The PDK used here is IHP SG13G2 with a modified .lib file: the timing, capacitance and power values were changed, while the .lef, .gds and wire RC files are unchanged. All results below are for the modified .lib, and differ from what the original PDK gives.

`src/rtl/event_encoder_16_4_if.sv`:
```
// event_encoder_16_4_if
// Groups the request side (en, clr, req) and the code output side
// (code, valid, ready, plus the pend/overflow/busy status) of the
// 16-to-4 event encoder into one bundle.
//   master : drives en, clr, req, ready; observes code, valid, pend,
//            overflow, busy (event source / consumer side)
//   slave  : the encoder itself
interface event_encoder_16_4_if;
    logic        en;
    logic        clr;
    logic [15:0] req;
    logic        ready;
    logic [3:0]  code;
    logic        valid;
    logic [15:0] pend;
    logic        overflow;
    logic        busy;

    modport master (
        output en, clr, req, ready,
        input  code, valid, pend, overflow, busy
    );

    modport slave (
        input  en, clr, req, ready,
        output code, valid, pend, overflow, busy
    );
endinterface

```
`src/rtl/event_encoder_16_4.sv`:
```
// event_encoder_16_4
// Captures 16 level-sampled request lines into a pending register and
// hands their indices out one per cycle, highest index first, through a
// registered valid/ready output stage. A request on an index that is
// still outstanding (pending, or held unconsumed in the output stage)
// sets a sticky overflow flag instead of being queued twice.
// Ports:
//   clk    : rising-edge clock
//   reset  : asynchronous active-high reset, clears all state
//   bus    : slave side of event_encoder_16_4_if
//            en/clr/req/ready in, code/valid/pend/overflow/busy out
module event_encoder_16_4 (
    input  logic                 clk,
    input  logic                 reset,
    event_encoder_16_4_if.slave  bus
);

    logic [15:0] pend_q, pend_d;
    logic [3:0]  code_q, code_d;
    logic        valid_q, valid_d;
    logic        ovf_q, ovf_d;

    logic        take;
    logic        load;
    logic [3:0]  sel;
    logic [15:0] loadMask;
    logic [15:0] reqEn;
    logic [15:0] dupMask;

    // A transfer happens whenever the held code is accepted; the stage can
    // be refilled whenever it is empty or being emptied this same cycle,
    // which is what lets codes stream out back-to-back.
    assign take  = valid_q & bus.ready;
    assign load  = (~valid_q | bus.ready) & (|pend_q);
    assign reqEn = bus.en ? bus.req : 16'h0000;

    // Fixed-priority selection of the highest pending index. Scanning
    // upwards lets the last hit (the highest bit) win.
    always_comb begin
        sel = 4'd0;
        for (int i = 0; i < 16; i++) begin
            if (pend_q[i]) begin
                sel = 4'(i);
            end
        end
    end

    assign loadMask = load ? (16'h0001 << sel) : 16'h0000;

    // An index is outstanding if it is still pending and not leaving the
    // pending register now, or if it sits in the output stage and is not
    // being consumed now. Requests on such an index are duplicates; the
    // index being loaded or taken this cycle counts as free again.
    always_comb begin
        dupMask = 16'h0000;
        for (int i = 0; i < 16; i++) begin
            dupMask[i] = (pend_q[i] & ~loadMask[i])
                       | (valid_q & ~take & (code_q == 4'(i)));
        end
    end

    // Next-state logic. Clear wins over everything, including a pending
    // handshake. Otherwise the loaded bit leaves the pending register,
    // fresh non-duplicate requests join it (a request on the bit being
    // loaded is kept), and duplicates only raise the sticky flag.
    always_comb begin
        pend_d  = pend_q;
        code_d  = code_q;
        valid_d = valid_q;
        ovf_d   = ovf_q;
        if (bus.clr) begin
            pend_d  = 16'h0000;
            code_d  = 4'd0;
            valid_d = 1'b0;
            ovf_d   = 1'b0;
        end else begin
            pend_d = (pend_q & ~loadMask) | (reqEn & ~dupMask);
            ovf_d  = ovf_q | (|(reqEn & dupMask));
            if (load) begin
                code_d  = sel;
                valid_d = 1'b1;
            end else if (take) begin
                valid_d = 1'b0;
            end
        end
    end

    // State registers with asynchronous reset back to the empty state.
    always_ff @(posedge clk or posedge reset) begin
        if (reset) begin
            pend_q  <= 16'h0000;
            code_q  <= 4'd0;
            valid_q <= 1'b0;
            ovf_q   <= 1'b0;
        end else begin
            pend_q  <= pend_d;
            code_q  <= code_d;
            valid_q <= valid_d;
            ovf_q   <= ovf_d;
        end
    end

    assign bus.code     = code_q;
    assign bus.valid    = valid_q;
    assign bus.pend     = pend_q;
    assign bus.overflow = ovf_q;
    assign bus.busy     = valid_q | (|pend_q);

endmodule

```
`src/flat_wrapper.sv`:
```
// flat-port wrapper written by rule: the top's interface ports become plain ports
module event_encoder_16_4_flat 
  (clk, reset, bus_en, bus_clr, bus_req, bus_ready, bus_code, bus_valid, bus_pend, bus_overflow, bus_busy);
  event_encoder_16_4_if bus_i ();
  input  logic clk;
  input  logic reset;
  input wire logic [$bits(bus_i.en)-1:0] bus_en;
  input wire logic [$bits(bus_i.clr)-1:0] bus_clr;
  input wire logic [$bits(bus_i.req)-1:0] bus_req;
  input wire logic [$bits(bus_i.ready)-1:0] bus_ready;
  output wire logic [$bits(bus_i.code)-1:0] bus_code;
  output wire logic [$bits(bus_i.valid)-1:0] bus_valid;
  output wire logic [$bits(bus_i.pend)-1:0] bus_pend;
  output wire logic [$bits(bus_i.overflow)-1:0] bus_overflow;
  output wire logic [$bits(bus_i.busy)-1:0] bus_busy;
  assign bus_i.en = bus_en;
  assign bus_i.clr = bus_clr;
  assign bus_i.req = bus_req;
  assign bus_i.ready = bus_ready;
  assign bus_code = bus_i.code;
  assign bus_valid = bus_i.valid;
  assign bus_pend = bus_i.pend;
  assign bus_overflow = bus_i.overflow;
  assign bus_busy = bus_i.busy;
  event_encoder_16_4 u_core (.clk(clk), .reset(reset), .bus(bus_i));
endmodule
```
`config.mk`:
```
export PLATFORM = ihp-sg13g2
export DESIGN_NAME = event_encoder_16_4_flat
export DESIGN_NICKNAME = d
export VERILOG_FILES = /design/src/rtl/event_encoder_16_4_if.sv /design/src/rtl/event_encoder_16_4.sv /design/src/flat_wrapper.sv
export SDC_FILE = /design/constraint.sdc
export NUM_CORES = 1
export LEC_CHECK = 0
export BUFFER_PORTS_ARGS = -buffer_cell sg13g2_buf_2
export CAP_MARGIN = 25
export CELL_PAD_IN_SITES_DETAIL_PLACEMENT = 1
export CELL_PAD_IN_SITES_GLOBAL_PLACEMENT = 2
export CORE_ASPECT_RATIO = 0.6
export CORE_MARGIN = 17
export CORE_UTILIZATION = 35
export CTS_BUF_LIST = sg13g2_buf_4
export DETAILED_ROUTE_END_ITERATION = 12
export LIB_FILES = /design/modified/sg13g2_stdcell_typ_1p20V_25C.lib
export MAX_ROUTING_LAYER = Metal4
export PLACE_DENSITY_LB_ADDON = 0.3
export SKIP_LAST_GASP = 1
export SLEW_MARGIN = 20
export SYNTH_ARGS = -nofsm -noshare
export SYNTH_HDL_FRONTEND = slang
export SYNTH_SLANG_ARGS = --single-unit
export TNS_END_PERCENT = 100
```
`constraint.sdc`:
```
create_clock -name clk -period 5.4 [get_ports clk]
set_input_delay 0.54 -clock clk [delete_from_list [all_inputs] [get_ports clk]]
set_output_delay 0.54 -clock clk [all_outputs]
set_load 0.05 [all_outputs]
```
`ihp-sg13g2_excerpts/config.mk`:
```
# From ihp-sg13g2/config.mk (excerpt)
# A value set with ?= is a default, which the design's own settings replace.
export DONT_USE_CELLS += \
sg13g2_lgcp_1 \
sg13g2_sighold \
sg13g2_slgcp_1 \
sg13g2_dfrbp_2
export IO_PLACER_V ?= Metal2
export IO_PLACER_H ?= Metal3
export CORE_MARGIN ?= 17.5
export PLACE_DENSITY ?= 0.65
export MIN_ROUTING_LAYER    ?= Metal2
export MAX_ROUTING_LAYER    ?= Metal5
```
`ihp-sg13g2_excerpts/tech.lef`:
```
# From ihp-sg13g2/lef/sg13g2_tech.lef (excerpt)
LAYER Metal2
  TYPE ROUTING ;
  DIRECTION VERTICAL ;
  PITCH 0.48 ;
  WIDTH 0.20 ;
END Metal2
LAYER Metal3
  TYPE ROUTING ;
  DIRECTION HORIZONTAL ;
  PITCH 0.42 ;
  WIDTH 0.20 ;
END Metal3
LAYER Metal4
  TYPE ROUTING ;
  DIRECTION VERTICAL ;
  PITCH 0.48 ;
  WIDTH 0.20 ;
END Metal4
LAYER Metal5
  TYPE ROUTING ;
  DIRECTION HORIZONTAL ;
  PITCH 0.42 ;
  WIDTH 0.20 ;
END Metal5
# From ihp-sg13g2/lef/sg13g2_stdcell.lef (excerpt)
SITE CoreSite
  CLASS CORE ;
  SIZE 0.48 BY 3.78 ;
END CoreSite
```
`ihp-sg13g2_excerpts/setRC.tcl`:
```
# From ihp-sg13g2/setRC.tcl (excerpt)
# kohm/um and pF/um, for estimates until the routed wires are extracted.
set_layer_rc -layer Metal2 -resistance 2.53519E-03 -capacitance 1.69121E-04
set_layer_rc -layer Metal3 -resistance 1.54329E-03 -capacitance 1.82832E-04
set_layer_rc -layer Metal4 -resistance 6.31424E-04 -capacitance 1.66454E-04
set_layer_rc -layer Metal5 -resistance 6.84051E-04 -capacitance 8.57431E-05
set_wire_rc -signal -resistance 2.07259E-03 -capacitance 1.73072E-04
set_wire_rc -clock -resistance 2.48603E-03 -capacitance 1.44812E-04
```
`ihp-sg13g2_excerpts/modified/cells.lib`:
```
/* Modified .lib (not the original IHP SG13G2 values) */
/* Excerpt of the modified library that the flow read. It holds, for a selection of cell families,
   the type with the most instances after synthesis (run 1). Some cells of the worst setup path
   after layout (run 1) are included. Some of that path's arcs have their delay table, with only the
   index points near the path's slews and loads. The other tables are samples, cut to their first
   index points. Other cells, attributes and tables are omitted. */
/* /design/modified/sg13g2_stdcell_typ_1p20V_25C.lib (modified) */
library (sg13g2_stdcell_typ_1p20V_25C) {
  delay_model : table_lookup;
  capacitive_load_unit (1,pf);
  leakage_power_unit : "1pW";
  time_unit : "1ns";
  voltage_unit : "1V";
  nom_voltage : 1.2;
  power_lut_template (POWER_7x7ds1) {
    variable_1 : input_transition_time;
    variable_2 : total_output_net_capacitance;
  }
  lu_table_template (TIMING_DELAY_7x7ds1) {
    variable_1 : input_net_transition;
    variable_2 : total_output_net_capacitance;
  }
  power_lut_template (passive_POWER_7x1ds1) {
    variable_1 : input_transition_time;
  }
  cell (sg13g2_a21oi_1) {
    area : 9.072;
    cell_leakage_power : 220.941;
    pin (Y) {
      direction : "output";
      function : "!((A1*A2)+B1)";
      timing () {
        related_pin : "A1";
        timing_sense : negative_unate;
        timing_type : combinational;
        cell_rise (TIMING_DELAY_7x7ds1) {
          index_1 ("0.0186, 0.0966");
          index_2 ("0.001, 0.0234, 0.039");
          values ( \
            "0.0670816, 0.255545, 0.384292", \
            "0.103886, 0.301962, 0.431315" \
          );
        }
      }
      internal_power () {
        related_pin : "B1";
        rise_power (POWER_7x7ds1) {
          index_1 ("0.0186, 0.0966");
          index_2 ("0.001, 0.0234, 0.039");
          values ( \
            "0.00372608, 0.00446951, 0.00440093", \
            "0.00362731, 0.00405602, 0.00413582" \
          );
        }
      }
    }
    pin (A1) {
      direction : "input";
      capacitance : 0.00247141;
    }
    pin (A2) {
      direction : "input";
      capacitance : 0.00250058;
    }
    pin (B1) {
      direction : "input";
      capacitance : 0.0023602;
    }
  }
  cell (sg13g2_and2_1) {
    area : 9.072;
    cell_leakage_power : 352.282;
    pin (X) {
      direction : "output";
      function : "(A*B)";
      timing () {
        related_pin : "A";
        timing_sense : positive_unate;
        timing_type : combinational;
        cell_rise (TIMING_DELAY_7x7ds1) {
          index_1 ("0.0186, 0.0966, 0.174");
          index_2 ("0.001, 0.0234");
          values ( \
            "0.0775681, 0.158046", \
            "0.11523, 0.196847", \
            "0.139945, 0.222528" \
          );
        }
      }
    }
    pin (A) {
      direction : "input";
      capacitance : 0.00259341;
    }
    pin (B) {
      direction : "input";
      capacitance : 0.00258684;
    }
  }
  cell (sg13g2_buf_1) {
    area : 7.2576;
    cell_leakage_power : 145.618;
    pin (X) {
      direction : "output";
      function : "A";
      timing () {
        related_pin : "A";
        timing_sense : positive_unate;
        timing_type : combinational;
        cell_fall (TIMING_DELAY_7x7ds1) {
          index_1 ("0.0186, 0.0966");
          index_2 ("0.0234, 0.039");
          values ( \
            "0.145653, 0.192745", \
            "0.191884, 0.239065" \
          );
        }
      }
    }
    pin (A) {
      direction : "input";
      capacitance : 0.00196915;
    }
  }
  cell (sg13g2_buf_2) {
    area : 9.072;
    pin (X) {
      direction : "output";
      function : "A";
      timing () {
        related_pin : "A";
        timing_sense : positive_unate;
        timing_type : combinational;
        cell_fall (TIMING_DELAY_7x7ds1) {
          index_1 ("0.0186, 0.0966");
          index_2 ("0.0468, 0.078");
          values ( \
            "0.165467, 0.212903", \
            "0.216201, 0.263752" \
          );
        }
      }
    }
    pin (A) {
      direction : "input";
      capacitance : 0.00227876;
    }
  }
  cell (sg13g2_dfrbpq_1) {
    area : 48.9888;
    cell_leakage_power : 1240.55;
    pin (Q) {
      direction : "output";
      function : "IQ";
      timing () {
        related_pin : "CLK";
        timing_sense : non_unate;
        timing_type : rising_edge;
        cell_fall (TIMING_DELAY_7x7ds1) {
          index_1 ("0.0186, 0.0966");
          index_2 ("0.001, 0.0234");
          values ( \
            "0.25457, 0.345045", \
            "0.316625, 0.407307" \
          );
        }
      }
    }
    pin (CLK) {
      direction : "input";
      capacitance : 0.00185569;
      internal_power () {
        rise_power (passive_POWER_7x1ds1) {
          index_1 ("0.0186, 0.0966, 0.174");
          values ( \
            "0.0167911, 0.016204, 0.0162441" \
          );
        }
      }
    }
    pin (D) {
      direction : "input";
      capacitance : 0.000951145;
    }
    pin (RESET_B) {
      direction : "input";
      capacitance : 0.00340806;
    }
    ff (IQ,IQN) {
      clear : "RESET_B'";
      clocked_on : "CLK";
      next_state : "D";
    }
  }
  cell (sg13g2_inv_1) {
    area : 5.4432;
    cell_leakage_power : 122.226;
    pin (Y) {
      direction : "output";
      function : "!(A)";
      timing () {
        related_pin : "A";
        timing_sense : negative_unate;
        timing_type : combinational;
        cell_rise (TIMING_DELAY_7x7ds1) {
          index_1 ("0.0186, 0.0966, 0.174");
          index_2 ("0.001, 0.0234");
          values ( \
            "0.0230325, 0.0950845", \
            "0.0446134, 0.142664", \
            "0.0553944, 0.180354" \
          );
        }
      }
    }
    pin (A) {
      direction : "input";
      capacitance : 0.00235131;
    }
  }
  cell (sg13g2_mux2_1) {
    area : 18.144;
    cell_leakage_power : 406.459;
    pin (X) {
      direction : "output";
      function : "(!S*A0)+(S*A1)";
      timing () {
        related_pin : "A0";
        timing_sense : positive_unate;
        timing_type : combinational;
        cell_rise (TIMING_DELAY_7x7ds1) {
          index_1 ("0.0186, 0.0966");
          index_2 ("0.001, 0.0234");
          values ( \
            "0.111978, 0.212073", \
            "0.162314, 0.262881" \
          );
        }
      }
    }
    pin (A0) {
      direction : "input";
      capacitance : 0.00216883;
    }
    pin (A1) {
      direction : "input";
      capacitance : 0.00225;
    }
    pin (S) {
      direction : "input";
      capacitance : 0.00393924;
    }
  }
  cell (sg13g2_nand2_1) {
    area : 7.2576;
    cell_leakage_power : 119.431;
    pin (Y) {
      direction : "output";
      function : "!(A*B)";
      timing () {
        related_pin : "A";
        timing_sense : negative_unate;
        timing_type : combinational;
        cell_rise (TIMING_DELAY_7x7ds1) {
          index_1 ("0.0186, 0.0966");
          index_2 ("0.001, 0.0234, 0.039");
          values ( \
            "0.0279431, 0.106838, 0.160018", \
            "0.0537579, 0.159301, 0.214378" \
          );
        }
      }
      internal_power () {
        related_pin : "B";
        rise_power (POWER_7x7ds1) {
          index_1 ("0.0186, 0.0966, 0.174");
          index_2 ("0.001, 0.0234");
          values ( \
            "0.00220587, 0.00237271", \
            "0.00203336, 0.00221878", \
            "0.00216492, 0.00214904" \
          );
        }
      }
    }
    pin (A) {
      direction : "input";
      capacitance : 0.00213559;
    }
    pin (B) {
      direction : "input";
      capacitance : 0.00220381;
    }
  }
  cell (sg13g2_nor2_1) {
    area : 7.2576;
    cell_leakage_power : 207.309;
    pin (Y) {
      direction : "output";
      function : "!(A+B)";
      timing () {
        related_pin : "A";
        timing_sense : negative_unate;
        timing_type : combinational;
        cell_rise (TIMING_DELAY_7x7ds1) {
          index_1 ("0.0186, 0.0966, 0.174");
          index_2 ("0.001, 0.0234, 0.039");
          values ( \
            "0.0482401, 0.198855, 0.3021", \
            "0.0754522, 0.234646, 0.338239", \
            "0.0902382, 0.265875, 0.37079" \
          );
        }
      }
    }
    pin (A) {
      direction : "input";
      capacitance : 0.00215888;
    }
    pin (B) {
      direction : "input";
      capacitance : 0.00207253;
    }
  }
  cell (sg13g2_o21ai_1) {
    area : 9.072;
    cell_leakage_power : 298.87;
    pin (Y) {
      direction : "output";
      function : "!((A1+A2)*B1)";
      timing () {
        related_pin : "A1";
        timing_sense : negative_unate;
        timing_type : combinational;
        cell_rise (TIMING_DELAY_7x7ds1) {
          index_1 ("0.0186, 0.0966, 0.174");
          index_2 ("0.001, 0.0234");
          values ( \
            "0.0875624, 0.292951", \
            "0.124906, 0.335402", \
            "0.149188, 0.371732" \
          );
        }
      }
    }
    pin (A1) {
      direction : "input";
      capacitance : 0.00269724;
    }
    pin (A2) {
      direction : "input";
      capacitance : 0.00267248;
    }
    pin (B1) {
      direction : "input";
      capacitance : 0.0025677;
    }
  }
  cell (sg13g2_or2_1) {
    area : 9.072;
    cell_leakage_power : 296.429;
    pin (X) {
      direction : "output";
      function : "(A+B)";
      timing () {
        related_pin : "A";
        timing_sense : positive_unate;
        timing_type : combinational;
        cell_fall (TIMING_DELAY_7x7ds1) {
          index_1 ("0.0186, 0.0966");
          index_2 ("0.001, 0.0234");
          values ( \
            "0.123329, 0.20931", \
            "0.162377, 0.249452" \
          );
        }
      }
      timing () {
        related_pin : "B";
        timing_sense : positive_unate;
        timing_type : combinational;
        cell_fall (TIMING_DELAY_7x7ds1) {
          index_1 ("0.0186, 0.0966");
          index_2 ("0.001, 0.0234");
          values ( \
            "0.114402, 0.200557", \
            "0.156909, 0.244216" \
          );
        }
      }
    }
    pin (A) {
      direction : "input";
      capacitance : 0.00214781;
    }
    pin (B) {
      direction : "input";
      capacitance : 0.00199849;
    }
  }
  cell (sg13g2_or3_2) {
    area : 14.5152;
    pin (X) {
      direction : "output";
      function : "(A+B+C)";
      timing () {
        related_pin : "C";
        timing_sense : positive_unate;
        timing_type : combinational;
        cell_fall (TIMING_DELAY_7x7ds1) {
          index_1 ("0.0966, 0.174");
          index_2 ("0.001, 0.0468");
          values ( \
            "0.235312, 0.356229", \
            "0.27147, 0.393534" \
          );
        }
      }
    }
    pin (A) {
      direction : "input";
      capacitance : 0.00224955;
    }
    pin (B) {
      direction : "input";
      capacitance : 0.00219374;
    }
    pin (C) {
      direction : "input";
      capacitance : 0.00208514;
    }
  }
  cell (sg13g2_or4_1) {
    area : 14.5152;
    pin (X) {
      direction : "output";
      function : "(A+B+C+D)";
      timing () {
        related_pin : "B";
        timing_sense : positive_unate;
        timing_type : combinational;
        cell_fall (TIMING_DELAY_7x7ds1) {
          index_1 ("0.0966, 0.174");
          index_2 ("0.001, 0.0234");
          values ( \
            "0.276442, 0.392272", \
            "0.302784, 0.419425" \
          );
        }
      }
    }
    pin (A) {
      direction : "input";
      capacitance : 0.00225143;
    }
    pin (B) {
      direction : "input";
      capacitance : 0.00217252;
    }
    pin (C) {
      direction : "input";
      capacitance : 0.00214402;
    }
    pin (D) {
      direction : "input";
      capacitance : 0.00207259;
    }
  }
}
```
# results with the modified .lib
---- Word-level counts from Yosys, hierarchy flattened ----
Index checks and enable logic that the tools add are counted.
cells by class
  reductions and logical operators ........ 5
  bitwise operators ....................... 78
  shift-type cells ........................ 1
  equal/unequal tests ..................... 15
  multiplexer cells ....................... 24
operators by type and width
  operator                                             count
  bitwise AND 16 bit                                   3
  two-way mux 16 bit                                   3
  two-way mux 4 bit                                    10
  bitwise AND 1 bit                                    35
  equality test 4 bit, second input constant           8
  inverter 16 bit                                      2
  OR reduction 16 bit                                  2
  bitwise OR 1 bit                                     19
  inverter 1 bit                                       18
  equality test 4 x 3 -> 1 bit, second input constant  4
  bitwise OR 16 bit                                    1
  left shift 1 x 4 -> 16 bit, first input constant     1
  two-way mux 3 bit                                    4
  equality test 4 x 2 -> 1 bit, second input constant  2
  two-way mux 1 bit                                    5
  equality test 4 x 1 -> 1 bit, second input constant  1
  logical NOT 4 bit                                    1
  two-way mux 2 bit                                    2
  nonzero test 3 bit                                   1
  nonzero test 2 bit                                   1
storage, ports and cells
  register bits after elaboration ......... 22
  output and inout port bits .............. 23
  input port bits ......................... 21

---- Longest topological paths before layout ----
Gate-level depths: netlist (run 1).
  word-level depth ........................ 24
  gate-level depth with buffers ........... 9
  mapped depth without buffers ............ 8

---- Worst setup path after synthesis (run 1) ----
OpenSTA, ideal clock, no wires.
  kind .................................... reg-to-output
  start ................................... register u_core.pend_q[15], in the netlist u_core.bus.pend[15]
  end ..................................... output bus_busy
  setup slack ............................. 3223 ps
  data required time ...................... 4860 ps
  cell stages (with the launch flop) ...... 6
  arrival ................................. 1637 ps
  buffers on the path ..................... 1
  cells stage by stage .................... dfrbpq_1 -> buf_16 -> or2_2 -> or3_2 -> or2_1 -> or2_1
on the way
  cells in the longest elaborated chain, start to end .. 2
RTL lines
  item                      line                       source
  start: declaration        event_encoder_16_4.sv:18   logic [15:0] pend_q, pend_d;
  start signal: assignment  event_encoder_16_4.sv:96   pend_q <= pend_d;
  OR reduction 16 bit       event_encoder_16_4.sv:107  assign bus.busy = valid_q | (|pend_q);
  bitwise OR 1 bit          event_encoder_16_4.sv:107
  end: declaration          flat_wrapper.sv:15         output wire logic [$bits(bus_i.busy)-1:0] bus_busy;
No other way between the ends.

---- Worst setup path in the final report (run 1) ----
  start ................................... register u_core.pend_q[11], in the netlist u_core.bus.pend[11]
  end ..................................... output bus_busy
The elaborated chain is that of the path after synthesis.

---- Use of the excerpt's cells after synthesis (run 1) ----
cells by type
  library cell                   count  total area (um^2)
  a21oi_1                        37     335.7
  nand2_1                        30     217.7
  dfrbpq_1                       22     1077.8
  o21ai_1                        22     199.6
  nor2_1                         21     152.4
  inv_1                          15     81.6
  and2_1                         7      63.5
  or2_1                          6      54.4
  buf_1                          6      43.5
  or4_1                          2      29.0
  mux2_1                         1      18.1
  or3_2                          1      14.5
  types not in the excerpt (13)  71     810.9
  all cells                      241    3098.8

---- Slew, load and delay along the final worst setup path (run 1) ----
With extracted wires. A load is pins plus wire; the timer also models wire resistance, so a delay can differ from the table's value at that load.
start of the path
  kind .................................... reg-to-output
  clock arrival at the launching flip-flop .. 0.2624 ns
arc by arc
  library cell  pins      transitions   input wire delay (ns)  input slew (ns)  load capacitance (pF)  cell delay (ns)  output arrival (ns)
  dfrbpq_1      CLK -> Q  rise -> fall  0.0000                 0.0522           0.0052                 0.2981           0.5605
  buf_1         A -> X    fall -> fall  0.0000                 0.0421           0.0265                 0.1686           0.7292
  or4_1         B -> X    fall -> fall  0.0006                 0.1191           0.0188                 0.3761           1.1058
  or3_2         C -> X    fall -> fall  0.0003                 0.1270           0.0105                 0.2747           1.3808
  or2_1         A -> X    fall -> fall  0.0002                 0.0696           0.0131                 0.1956           1.5766
  or2_1         B -> X    fall -> fall  0.0001                 0.0775           0.0030                 0.1544           1.7310
  buf_2         A -> X    fall -> fall  0.0000                 0.0382           0.0520                 0.1858           1.9168
end of the path
  arrival ................................. 1.9174 ns
  data required time ...................... 4.8600 ns
  setup slack ............................. 2.9426 ns

# results with the modified .lib
==> flow_metrics.tcl, run 1 <==
set metrics [dict create \
    run_status "completed" \
    cts_resized 0 \
    ys_seq_area_frac 0.3478 \
    wl_metal2_um 4134 \
    finalCritPeriodShare 0.4551 \
    synth_cells 241 \
    vias_per_cell 6.355 \
    yosys_register_bits 22 \
    h-tree-depth 2 \
    p_clk_frac 0.166 \
    rsz0062_at_grt "no" \
    fillers 640 \
    worstSetupStartpointType "register" \
    clk_pin_slew_ps 70 \
    drtPass1Iterations 4 \
    cts_hold_buf 0 \
    cts_root_buf "buf_4" \
    coreArea_um2 8230 \
    hold_viol 0 \
    synth_nets 262 \
    multi_input_area_um2 1851 \
    cts_tree "done" \
    synth-main-ff-cell "dfrbpq_1" \
    layout_min_cycle_time_ps 2457 \
    slew_violations 0 \
    final-seq-area_um2 1078 \
    leakagePower_nw 625.2 \
    clk_latency_ps 280 \
    maxCapViolCount 0 \
    finalSetupTns_ps 0 \
    die_y_um 106.9 \
    crit_path_start "u_core.bus.pend[11]$_DFF_PP0_" \
    synth_top_cell_by_area "dfrbpq_1" \
    grt_max_degree 9 \
    yosysTopAreaCellShare 0.3478 \
    synth_cell_types 25 \
    slowest_stage "or4_1" \
    holdPathEnd "u_core.bus.pend[12]$_DFF_PP0_" \
    relSlewSlack 0.7856 \
    nNetsFinal 320 \
    fin_skew_ps 16.59 \
    overflow 0 \
    dp_hpwl_um 7736 \
    drc_errors 0 \
    synthTopCellsByArea "dfrbpq_1, a21oi_1, nand2_1, o21ai_1, nor2_1" \
    worstPathRequired_ps 4860 \
    area_delta_synth_final_pct 15.93 \
    drv_fanout 0 \
    crit_chain "buf_1 > or4_1 > or3_2 > or2_1 > or2_1 > buf_2" \
    start_util 0.3765 \
    sw_frac_of_total 0.2079 \
    regToRegSetupSlack_ps 3080 \
    antenna_cells 0 \
    hold_class "in -> reg" \
    hold_path_depth 2 \
    portBuffers 43 \
    min-delay-start "bus_clr" \
    first_global_vias 2152 \
    drt_first_iter_violations 94 \
    dieArea_um2 16620 \
    syn_avg_cell_area_um2 12.86 \
    internal_power_w 0.0004747 \
    tap_cells 0 \
    num_vias 1900 \
    final_cell_area_um2 3593 \
    ys.warnings.count 1 \
    syn_area_um2 3099 \
    pwr_density_cell_nw_per_um2 167.0 \
    clk_path_buf_depth 2 \
    p_comb_frac 0.223 \
    maxUsedRoutingLayer "Metal4" \
    cts-buffers-inserted 5 \
    grt.total_usage 0.1115 \
    path_common_cell "or2_1" \
    reg2reg_from "u_core.bus.pend[15]$_DFF_PP0_" \
    p_sw_w 0.0001247 \
    rows 18 \
    finalSetupViolations 0 \
    routed-wl-metal4_um 102 \
    grt_pass1_wl_um 14440 \
    post-cts-setup-buffers 0 \
    cts_sinks 22 \
    path_class "reg -> out" \
    postPlaceCellArea_um2 3509 \
    reg2regPathDepth 9 \
    max_stage_delay_ps 380 \
    ir_worst_vdd_v 0.003118 \
    wl_per_cell_um 31.45 \
    cp-end-kind "output pin" \
    finalWeightedCongestion 0.5837 \
    fp.dieW_um 155.5 \
    worst_pin_slew_ps 537.5 \
    wl_metal3_um 5165 \
    power_frac_seq 0.611 \
    total_power_w 0.0006000 \
    postRouteAntennaNets 0 \
    cp_max_fo 8 \
    io_pins 44 \
    cp.arrival_ps 1920 \
    grt_antenna_before_repair 0 \
    drive_gt1_frac 0.1806 \
    reg2reg_to "u_core.bus.overflow$_DFF_PP0_" \
    fmax_mhz 406.9 \
    wl_um 9403 \
]
[critical path, delay by kind of cell (launching register included)]
family                 cells  cell delay (ps)
buffers and inverters      2              360
DFF                        1              300
and+or+nand+nor            4             1000
[cells in the final DEF (no fill, tap or decap), types with 4 or more instances in the layout]
master and instances:
and2_1 7, buf_1 15, a22oi_1 4, a21oi_1 37, inv_1 17, nor2b_1 8
nand3b_1 5, or2_1 6, a221oi_1 4, nand3_1 16, dfrbpq_1 22, nor2_1 21
buf_4 5, buf_2 43, nor4_1 6, o21ai_1 22, nor3_1 5, nand2_1 30
a21o_1 7, nand2b_1 7
[layout make-up]
class	instances	share of cell area
Sequential cell	22	0.3000
Timing Repair Buffer	58	0.1389
Multi-Input combinational cell	197	0.5152
Clock buffer	5	0.02020
Clock inverter	2	0.003030
Inverter	15	0.02273
[cells by family after synthesis]
group | share of synthesized area
AOI/OAI and AO/OA | 0.2342
buffers and inverters | 0.05504
DFF | 0.3478
muxes | 0.005855
and+or+nand+nor | 0.3572
[metrics by stage]
stage	setup slack, ps	std cells	util	hold WS (ps)
3_3_place_gp	2946	292	0.4264	485.2
2_1_floorplan	3223	241	-	704.0
5_1_grt	2861	299	0.4365	501.5
3_5_place_dp	2956	292	0.4264	481.9
6_report	2943	299	0.4365	519.9
4_1_cts	2956	299	0.4365	507.3
[state kept, by name (all words and copies together) (netlist names)]
name	flops
u_core.bus.valid	1
u_core.bus.overflow	1
u_core.bus.pend	16
u_core.bus.code	4
[how the worst max path moves through the flow]
stage                                          to  slack, ps  cells past startpoint
detailed placement  u_core.bus.overflow$_DFF_PP0_       2960                     10
CTS                                      bus_busy       2960                      6
global route                             bus_busy       2860                      6
floorplan                                bus_busy       3220                      5
global placement    u_core.bus.overflow$_DFF_PP0_       2950                     10
finish                                   bus_busy       2940                      6
[cells in the mapped netlist, types with 7 or more instances]
library cell  instances
a21oi_1              37
nand2_1              30
dfrbpq_1             22
o21ai_1              22
nor2_1               21
nand3_1              16
inv_1                15
nor2b_1               8
a21o_1                7
and2_1                7
nand2b_1              7
[power by group through the flow]
stage | Combinational [W] | Sequential [W] | Clock [W]
3_3_place_gp | 0.000132 | 0.000372 | 0
3_5_place_dp | 0.000133 | 0.000372 | 0
2_1_floorplan | 0.0000639 | 0.000392 | 0
4_1_cts | 0.000134 | 0.000366 | 0.0000984
6_report | 0.000134 | 0.000366 | 0.0000998
5_1_grt | 0.000146 | 0.000368 | 0.000105
[layer usage]
| layer | vias to the layer above | GRT usage |
|---|---|---|
| Metal1 | 983 | - |
| Metal2 | 895 | 0.1615 |
| Metal3 | 22 | 0.1569 |
| Metal4 | 0 | 0 |
| Metal5 | - | - |
No activity file was read; power rests on OpenSTA's default activity.
==> run 2, diff against run 1 <==
--- a/config.mk
+++ b/config.mk
@@ -11,7 +11,7 @@
 export CELL_PAD_IN_SITES_GLOBAL_PLACEMENT = 2
 export CORE_ASPECT_RATIO = 0.6
 export CORE_MARGIN = 17
-export CORE_UTILIZATION = 35
+export CORE_UTILIZATION = 31
 export CTS_BUF_LIST = sg13g2_buf_4
 export DETAILED_ROUTE_END_ITERATION = 12
 export LIB_FILES = /design/modified/sg13g2_stdcell_typ_1p20V_25C.lib
==> constraint.sdc (replaced) <==
create_clock -name clk -period 2.25 [get_ports clk]
set_input_delay 0.225 -clock clk [delete_from_list [all_inputs] [get_ports clk]]
set_output_delay 0.225 -clock clk [all_outputs]
set_load 0.05 [all_outputs]
# results with the modified .lib
==> run 2 against run 1 <==
  * The run now ends with negative setup slack unresolved
  * Sequential share of layout area decreased by 1.6 points
  * Utilization decreased by 2.2 points
  * Power rose by 140%
  * Clock skew about the same
  * Cell area grew 6.7%
  * Clock power grew 130%
  * Register-to-register slack got worse by 3100 ps
  * Wire length grew 7.7%
  * Critical path depth grew 3
  * Cell count is 9.4% higher
  * Sequential power rose by 140%
  * Non-clock buffer count is 28 higher
  * Largest cell class unchanged
  * Largest power group unchanged
  * Highest routed layer unchanged
==> flow_metrics.tcl, run 2 (same netlist as run 1, synthesis figures left out) <==
set metrics [dict create \
    largest_reg_flops 16 \
    grt.total_usage 0.1048 \
    drv_fanout 0 \
    clk_path_buf_depth 2 \
    finalSetupViolations 1 \
    p_clk_frac 0.157 \
    routed-wl-metal4_um 110 \
    overflow 0 \
    fillers 725 \
    internal_power_w 0.001163 \
    wl_per_cell_um 30.96 \
    slew_violations 0 \
    h-tree-depth 2 \
    portBuffers 43 \
    rsz0062_at_grt "yes" \
    wl_metal3_um 5654 \
    cts_tree "done" \
    relSlewSlack 0.8644 \
    clk_latency_ps 270 \
    regToRegSetupSlack_ps -10 \
    cts-buffers-inserted 5 \
    path_common_cell "o21ai_1" \
    p_comb_frac 0.240 \
    area_delta_synth_final_pct 23.65 \
    cp-end-kind "register" \
    layout_min_cycle_time_ps 2263 \
    start_util 0.3354 \
    finalCritPeriodShare 1.006 \
    reg2reg_to "u_core.bus.overflow$_DFF_PP0_" \
    final_cell_area_um2 3832 \
    drtPass1Iterations 4 \
    hold_class "in -> reg" \
    postRouteAntennaNets 0 \
    worst_pin_slew_ps 340.0 \
    reg2reg_from "u_core.bus.pend[10]$_DFF_PP0_" \
    cts_root_buf "buf_4" \
    path_class "reg -> reg" \
    final_common_cell "buf_2" \
    coreArea_um2 9239 \
    cts_sinks 22 \
    dp_hpwl_um 8329 \
    ir_worst_vdd_v 0.002846 \
    sw_frac_of_total 0.2061 \
    dieArea_um2 18170 \
    drc_errors 0 \
    endpoint "u_core.bus.overflow$_DFF_PP0_" \
    slowest_stage "dfrbpq_2" \
    max_stage_delay_ps 360 \
    drt_first_iter_violations 138 \
    p_sw_w 0.0003020 \
    cp.arrival_ps 2330 \
    antenna_cells 0 \
    fmax_mhz 441.9 \
    maxCapViolCount 0 \
    vias_per_cell 6.303 \
    die_y_um 111.4 \
    reg2regPathDepth 9 \
    final_core_util 0.4148 \
    tap_cells 0 \
    fp.dieW_um 163.1 \
    cts_hold_buf 0 \
    grt_pass1_wl_um 15160 \
    postPlaceCellArea_um2 3620 \
    drive_gt1_frac 0.2018 \
    leakagePower_nw 730.9 \
    num_vias 2061 \
    worstSetupStartpointType "register" \
    crit_path_start "u_core.bus.pend[10]$_DFF_PP0_" \
    run_status "complete, but fails checks" \
    rows 19 \
    cp_max_fo 6 \
    fin_skew_ps 16.12 \
    hold_viol 0 \
    finalWeightedCongestion 0.6233 \
    power_frac_seq 0.603 \
    crit_chain "or4_1 > nor4_2 > nand3b_1 > buf_1 > or2_2 > o21ai_1 > nand4_1 > o21ai_1 > o21ai_1" \
    worstPathRequired_ps 2310 \
    grt_max_degree 9 \
    holdWs_ps 212.7 \
    layout_common_cells "buf_2, buf_1, a21oi_1, nand2_1, o21ai_1" \
    pwr_density_cell_nw_per_um2 382.4 \
    finalSetupTns_ps -12.96 \
    nNetsFinal 348 \
    wl_um 10120 \
    wl_metal2_um 4359 \
    fin_ws_ps -12.96 \
    violations "negative setup slack" \
    io_pins 44 \
    first_global_vias 2271 \
    clk_pin_slew_ps 70 \
    grt_antenna_before_repair 0 \
]
## run 2: changes by cell type in the layout (fill, tap and decap cells not counted), sizes merged
cell and delta:
buf +28
## run 2: power groups by stage
stage          Sequential [W]  Combinational (W)  Clock [W]
4_1_cts              0.000882           0.000332   0.000231
5_1_grt              0.000887           0.000380   0.000246
2_1_floorplan        0.000940           0.000153          0
3_5_place_dp         0.000895           0.000330          0
6_report             0.000884           0.000352   0.000230
3_3_place_gp         0.000894           0.000329          0
## run 2: worst min-delay path by stage
stage / from / end / slack (ps) / depth (start not counted)
detailed placement: bus_clr / u_core.bus.pend[12]$_DFF_PP0_ / 500 / 2
global route: bus_clr / u_core.bus.pend[12]$_DFF_PP0_ / 210 / 2
floorplan: bus_clr / u_core.bus.pend[14]$_DFF_PP0_ / 390 / 2
global placement: bus_req[0] / u_core.bus.pend[0]$_DFF_PP0_ / 510 / 3
CTS: bus_clr / u_core.bus.pend[12]$_DFF_PP0_ / 200 / 2
finish: bus_clr / u_core.bus.pend[12]$_DFF_PP0_ / 210 / 2
## run 2: routing by layer
metal,track usage,part of all wire,vias up
Metal5,-,0,-
Metal4,0,0.011,0
Metal3,0.1518,0.56,36
Metal1,-,-,1045
Metal2,0.1481,0.43,980
## run 2: timing repair
item	4_1_cts	5_1_grt
setup buffers	0	13
endpoints found under the hold margin	0	0
setup endpoints to repair	1	1
pin swaps	0	6
resized for setup	1	10
## run 2: area by class of cell
| cell class | count | area (um^2) | area share |
|---|---|---|---|
| inverter | 15 | 81.65 | 0.02131 |
| timing repair buffer | 86 | 705.8 | 0.1842 |
| clock buffer | 5 | 72.58 | 0.01894 |
| multi-input combinational | 197 | 1872 | 0.4886 |
| sequential | 22 | 1089 | 0.2841 |
| clock inverter | 2 | 10.89 | 0.002841 |
## run 2: per-stage QoR
step / worst slack, ps / std cells / power [W]
3_5_place_dp: 27.92 / 307 / 0.001225
2_1_floorplan: 112.1 / 241 / 0.001093
5_1_grt: -110.3 / 327 / 0.001513
3_3_place_gp: 26.27 / 307 / 0.001223
4_1_cts: 1.147 / 314 / 0.001445
6_report: -12.96 / 327 / 0.001465
## run 2: worst max-delay path, delay by kind of cell (launching register included)
family	cells	cell delay (ps)
buffers and inverters	1	160
AND/OR/NAND/NOR	5	1180
flip-flops	1	360
AO/OA/AOI/OAI	3	350
==> run 3, diff against run 2 <==
--- a/config.mk
+++ b/config.mk
@@ -7,11 +7,9 @@
 export LEC_CHECK = 0
 export BUFFER_PORTS_ARGS = -buffer_cell sg13g2_buf_2
 export CAP_MARGIN = 25
-export CELL_PAD_IN_SITES_DETAIL_PLACEMENT = 1
-export CELL_PAD_IN_SITES_GLOBAL_PLACEMENT = 2
 export CORE_ASPECT_RATIO = 0.6
 export CORE_MARGIN = 17
-export CORE_UTILIZATION = 31
+export CORE_UTILIZATION = 35
 export CTS_BUF_LIST = sg13g2_buf_4
 export DETAILED_ROUTE_END_ITERATION = 12
 export LIB_FILES = /design/modified/sg13g2_stdcell_typ_1p20V_25C.lib
# results with the modified .lib
==> run 3 against run 2 <==
  * The run now ends clean
  * Register-to-register slack gained 120 ps
  * Maximum frequency grew 5.5%
  * Global-route usage grew 0.19 points
  * Wire length fell by 13%
  * Die area is 8.6% lower
  * Cell count shrank 4.3%
  * Largest power group unchanged
  * Highest routed layer unchanged
==> flow_metrics.tcl, run 3 (same netlist as run 1, synthesis figures left out) <==
set metrics [dict create \
    layout_min_cycle_time_ps 2145 \
    vias_per_cell 6.364 \
    drc_errors 0 \
    ir_worst_vdd_v 0.004372 \
    fin_skew_ps 12.40 \
    dieArea_um2 16620 \
    io_pins 44 \
    drive_gt1_frac 0.1821 \
    grt.total_usage 0.1067 \
    fmax_mhz 466.1 \
    num_vias 1992 \
    die_y_um 106.9 \
    crit_chain "or2_1 > a21o_1 > a221oi_1 > nor2_2 > a221oi_1 > nand4_1 > o21ai_1 > o21ai_1" \
    postRouteAntennaNets 0 \
    cts_sinks 22 \
    final-seq-area_um2 1081 \
    slowest_stage "dfrbpq_1" \
    run_status "completed" \
    finalCritPeriodShare 0.9535 \
    maxCapViolCount 0 \
    drv_fanout 0 \
    dp_hpwl_um 7227 \
    pwr_density_cell_nw_per_um2 391.3 \
    cts-buffers-inserted 5 \
    grt_antenna_before_repair 0 \
    worstSetupStartpointType "register" \
    cp-end-kind "register" \
    area_delta_synth_final_pct 19.44 \
    cts_root_buf "buf_4" \
    cts_tree "done" \
    start_util 0.3765 \
    layout_common_cells "buf_2, a21oi_1, nand2_1, buf_1, o21ai_1" \
    first_global_vias 2200 \
    overflow 0 \
    max_stage_delay_ps 380 \
    cts_hold_buf 0 \
    path_class "reg -> reg" \
    finalWeightedCongestion 0.6291 \
    total_power_w 0.001448 \
    slew_violations 0 \
    cp.arrival_ps 2220 \
    worst_pin_slew_ps 367.8 \
    clk_latency_ps 270 \
    drtPass1Iterations 4 \
    coreArea_um2 8230 \
    wl_per_cell_um 28.25 \
    worstPathRequired_ps 2330 \
    cp_max_fo 6 \
    fp.dieW_um 155.5 \
    nNetsFinal 334 \
    finalSetupViolations 0 \
    hold_class "in -> reg" \
    relSlewSlack 0.8533 \
    h-tree-depth 2 \
    multi_input_area_um2 1854 \
    hold_viol 0 \
    final_common_cell "buf_2" \
    portBuffers 43 \
    rows 18 \
    fillers 542 \
    clk_pin_slew_ps 70 \
    final_core_util 0.4497 \
    antenna_cells 0 \
    grt_max_degree 9 \
    grt_pass1_wl_um 14090 \
    largest_reg_flops 16 \
    leakagePower_nw 671.0 \
    wl_um 8843 \
    clk_path_buf_depth 2 \
    tap_cells 0 \
    drt_first_iter_violations 137 \
]
-- run 3: timing repair --
item | CTS | global route
setup buffers | 0 | 4
resized for setup | 0 | 3
setup endpoints to repair | 0 | 1
-- run 3: final timing paths --
| path | cells past startpoint | endpoint | slack (ps) | startpoint |
|---|---|---|---|---|
| setup / recovery | 8 | u_core.bus.overflow$_DFF_PP0_ | 100 | u_core.bus.pend[4]$_DFF_PP0_ |
| hold / removal | 2 | u_core.bus.pend[12]$_DFF_PP0_ | 220 | bus_clr |
| setup reg to reg | 8 | u_core.bus.overflow$_DFF_PP0_ | 100 | u_core.bus.pend[4]$_DFF_PP0_ |
| hold reg to reg | 2 | u_core.bus.code[2]$_DFFE_PP0P_ | 530 | u_core.bus.code[2]$_DFFE_PP0P_ |
| max in group asynchronous | 4 | u_core.bus.pend[6]$_DFF_PP0_ | 1290 | reset |
| min in group asynchronous | 2 | u_core.bus.pend[15]$_DFF_PP0_ | 440 | reset |
-- run 3: stage by stage --
step	instances	hold WS, ps	area [um^2]	setup WS [ps]	TNS [ps]
6_report	313	218.6	3701	104.7	0
5_1_grt	313	215.9	3701	-3.297	-3.297
3_3_place_gp	302	491.5	3582	178.1	0
2_1_floorplan	241	389.0	3099	112.1	0
4_1_cts	309	208.0	3665	117.9	0
3_5_place_dp	302	502.9	3582	145.6	0
-- run 3: layout make-up --
class | count | share of cell area
clock buffer | 5 | 0.01961
clock inverter | 2 | 0.002941
inverter | 15 | 0.02206
multi-input combinational | 197 | 0.5010
sequential | 22 | 0.2922
timing repair buffer | 72 | 0.1623
-- run 3: per-layer routing --
metal	global-route usage	wire length, um	up-vias
Metal5	-	0	-
Metal4	0.0005747	241	0
Metal3	0.1514	4955	52
Metal2	0.1520	3645	926
Metal1	-	-	1014
-- run 3: worst max-delay path: cells and delay by family (launching register included) --
family             cells  cell delay, ps
AOI/OAI and AO/OA      5            1000
and+or+nand+nor        3             580
DFF                    1             380
-- run 3: where the power goes --
group / internal, W / switching [W]
logic: 0.000151 / 0.000184
clock network: 0.000145 / 0.0000872
registers: 0.000858 / 0.0000227
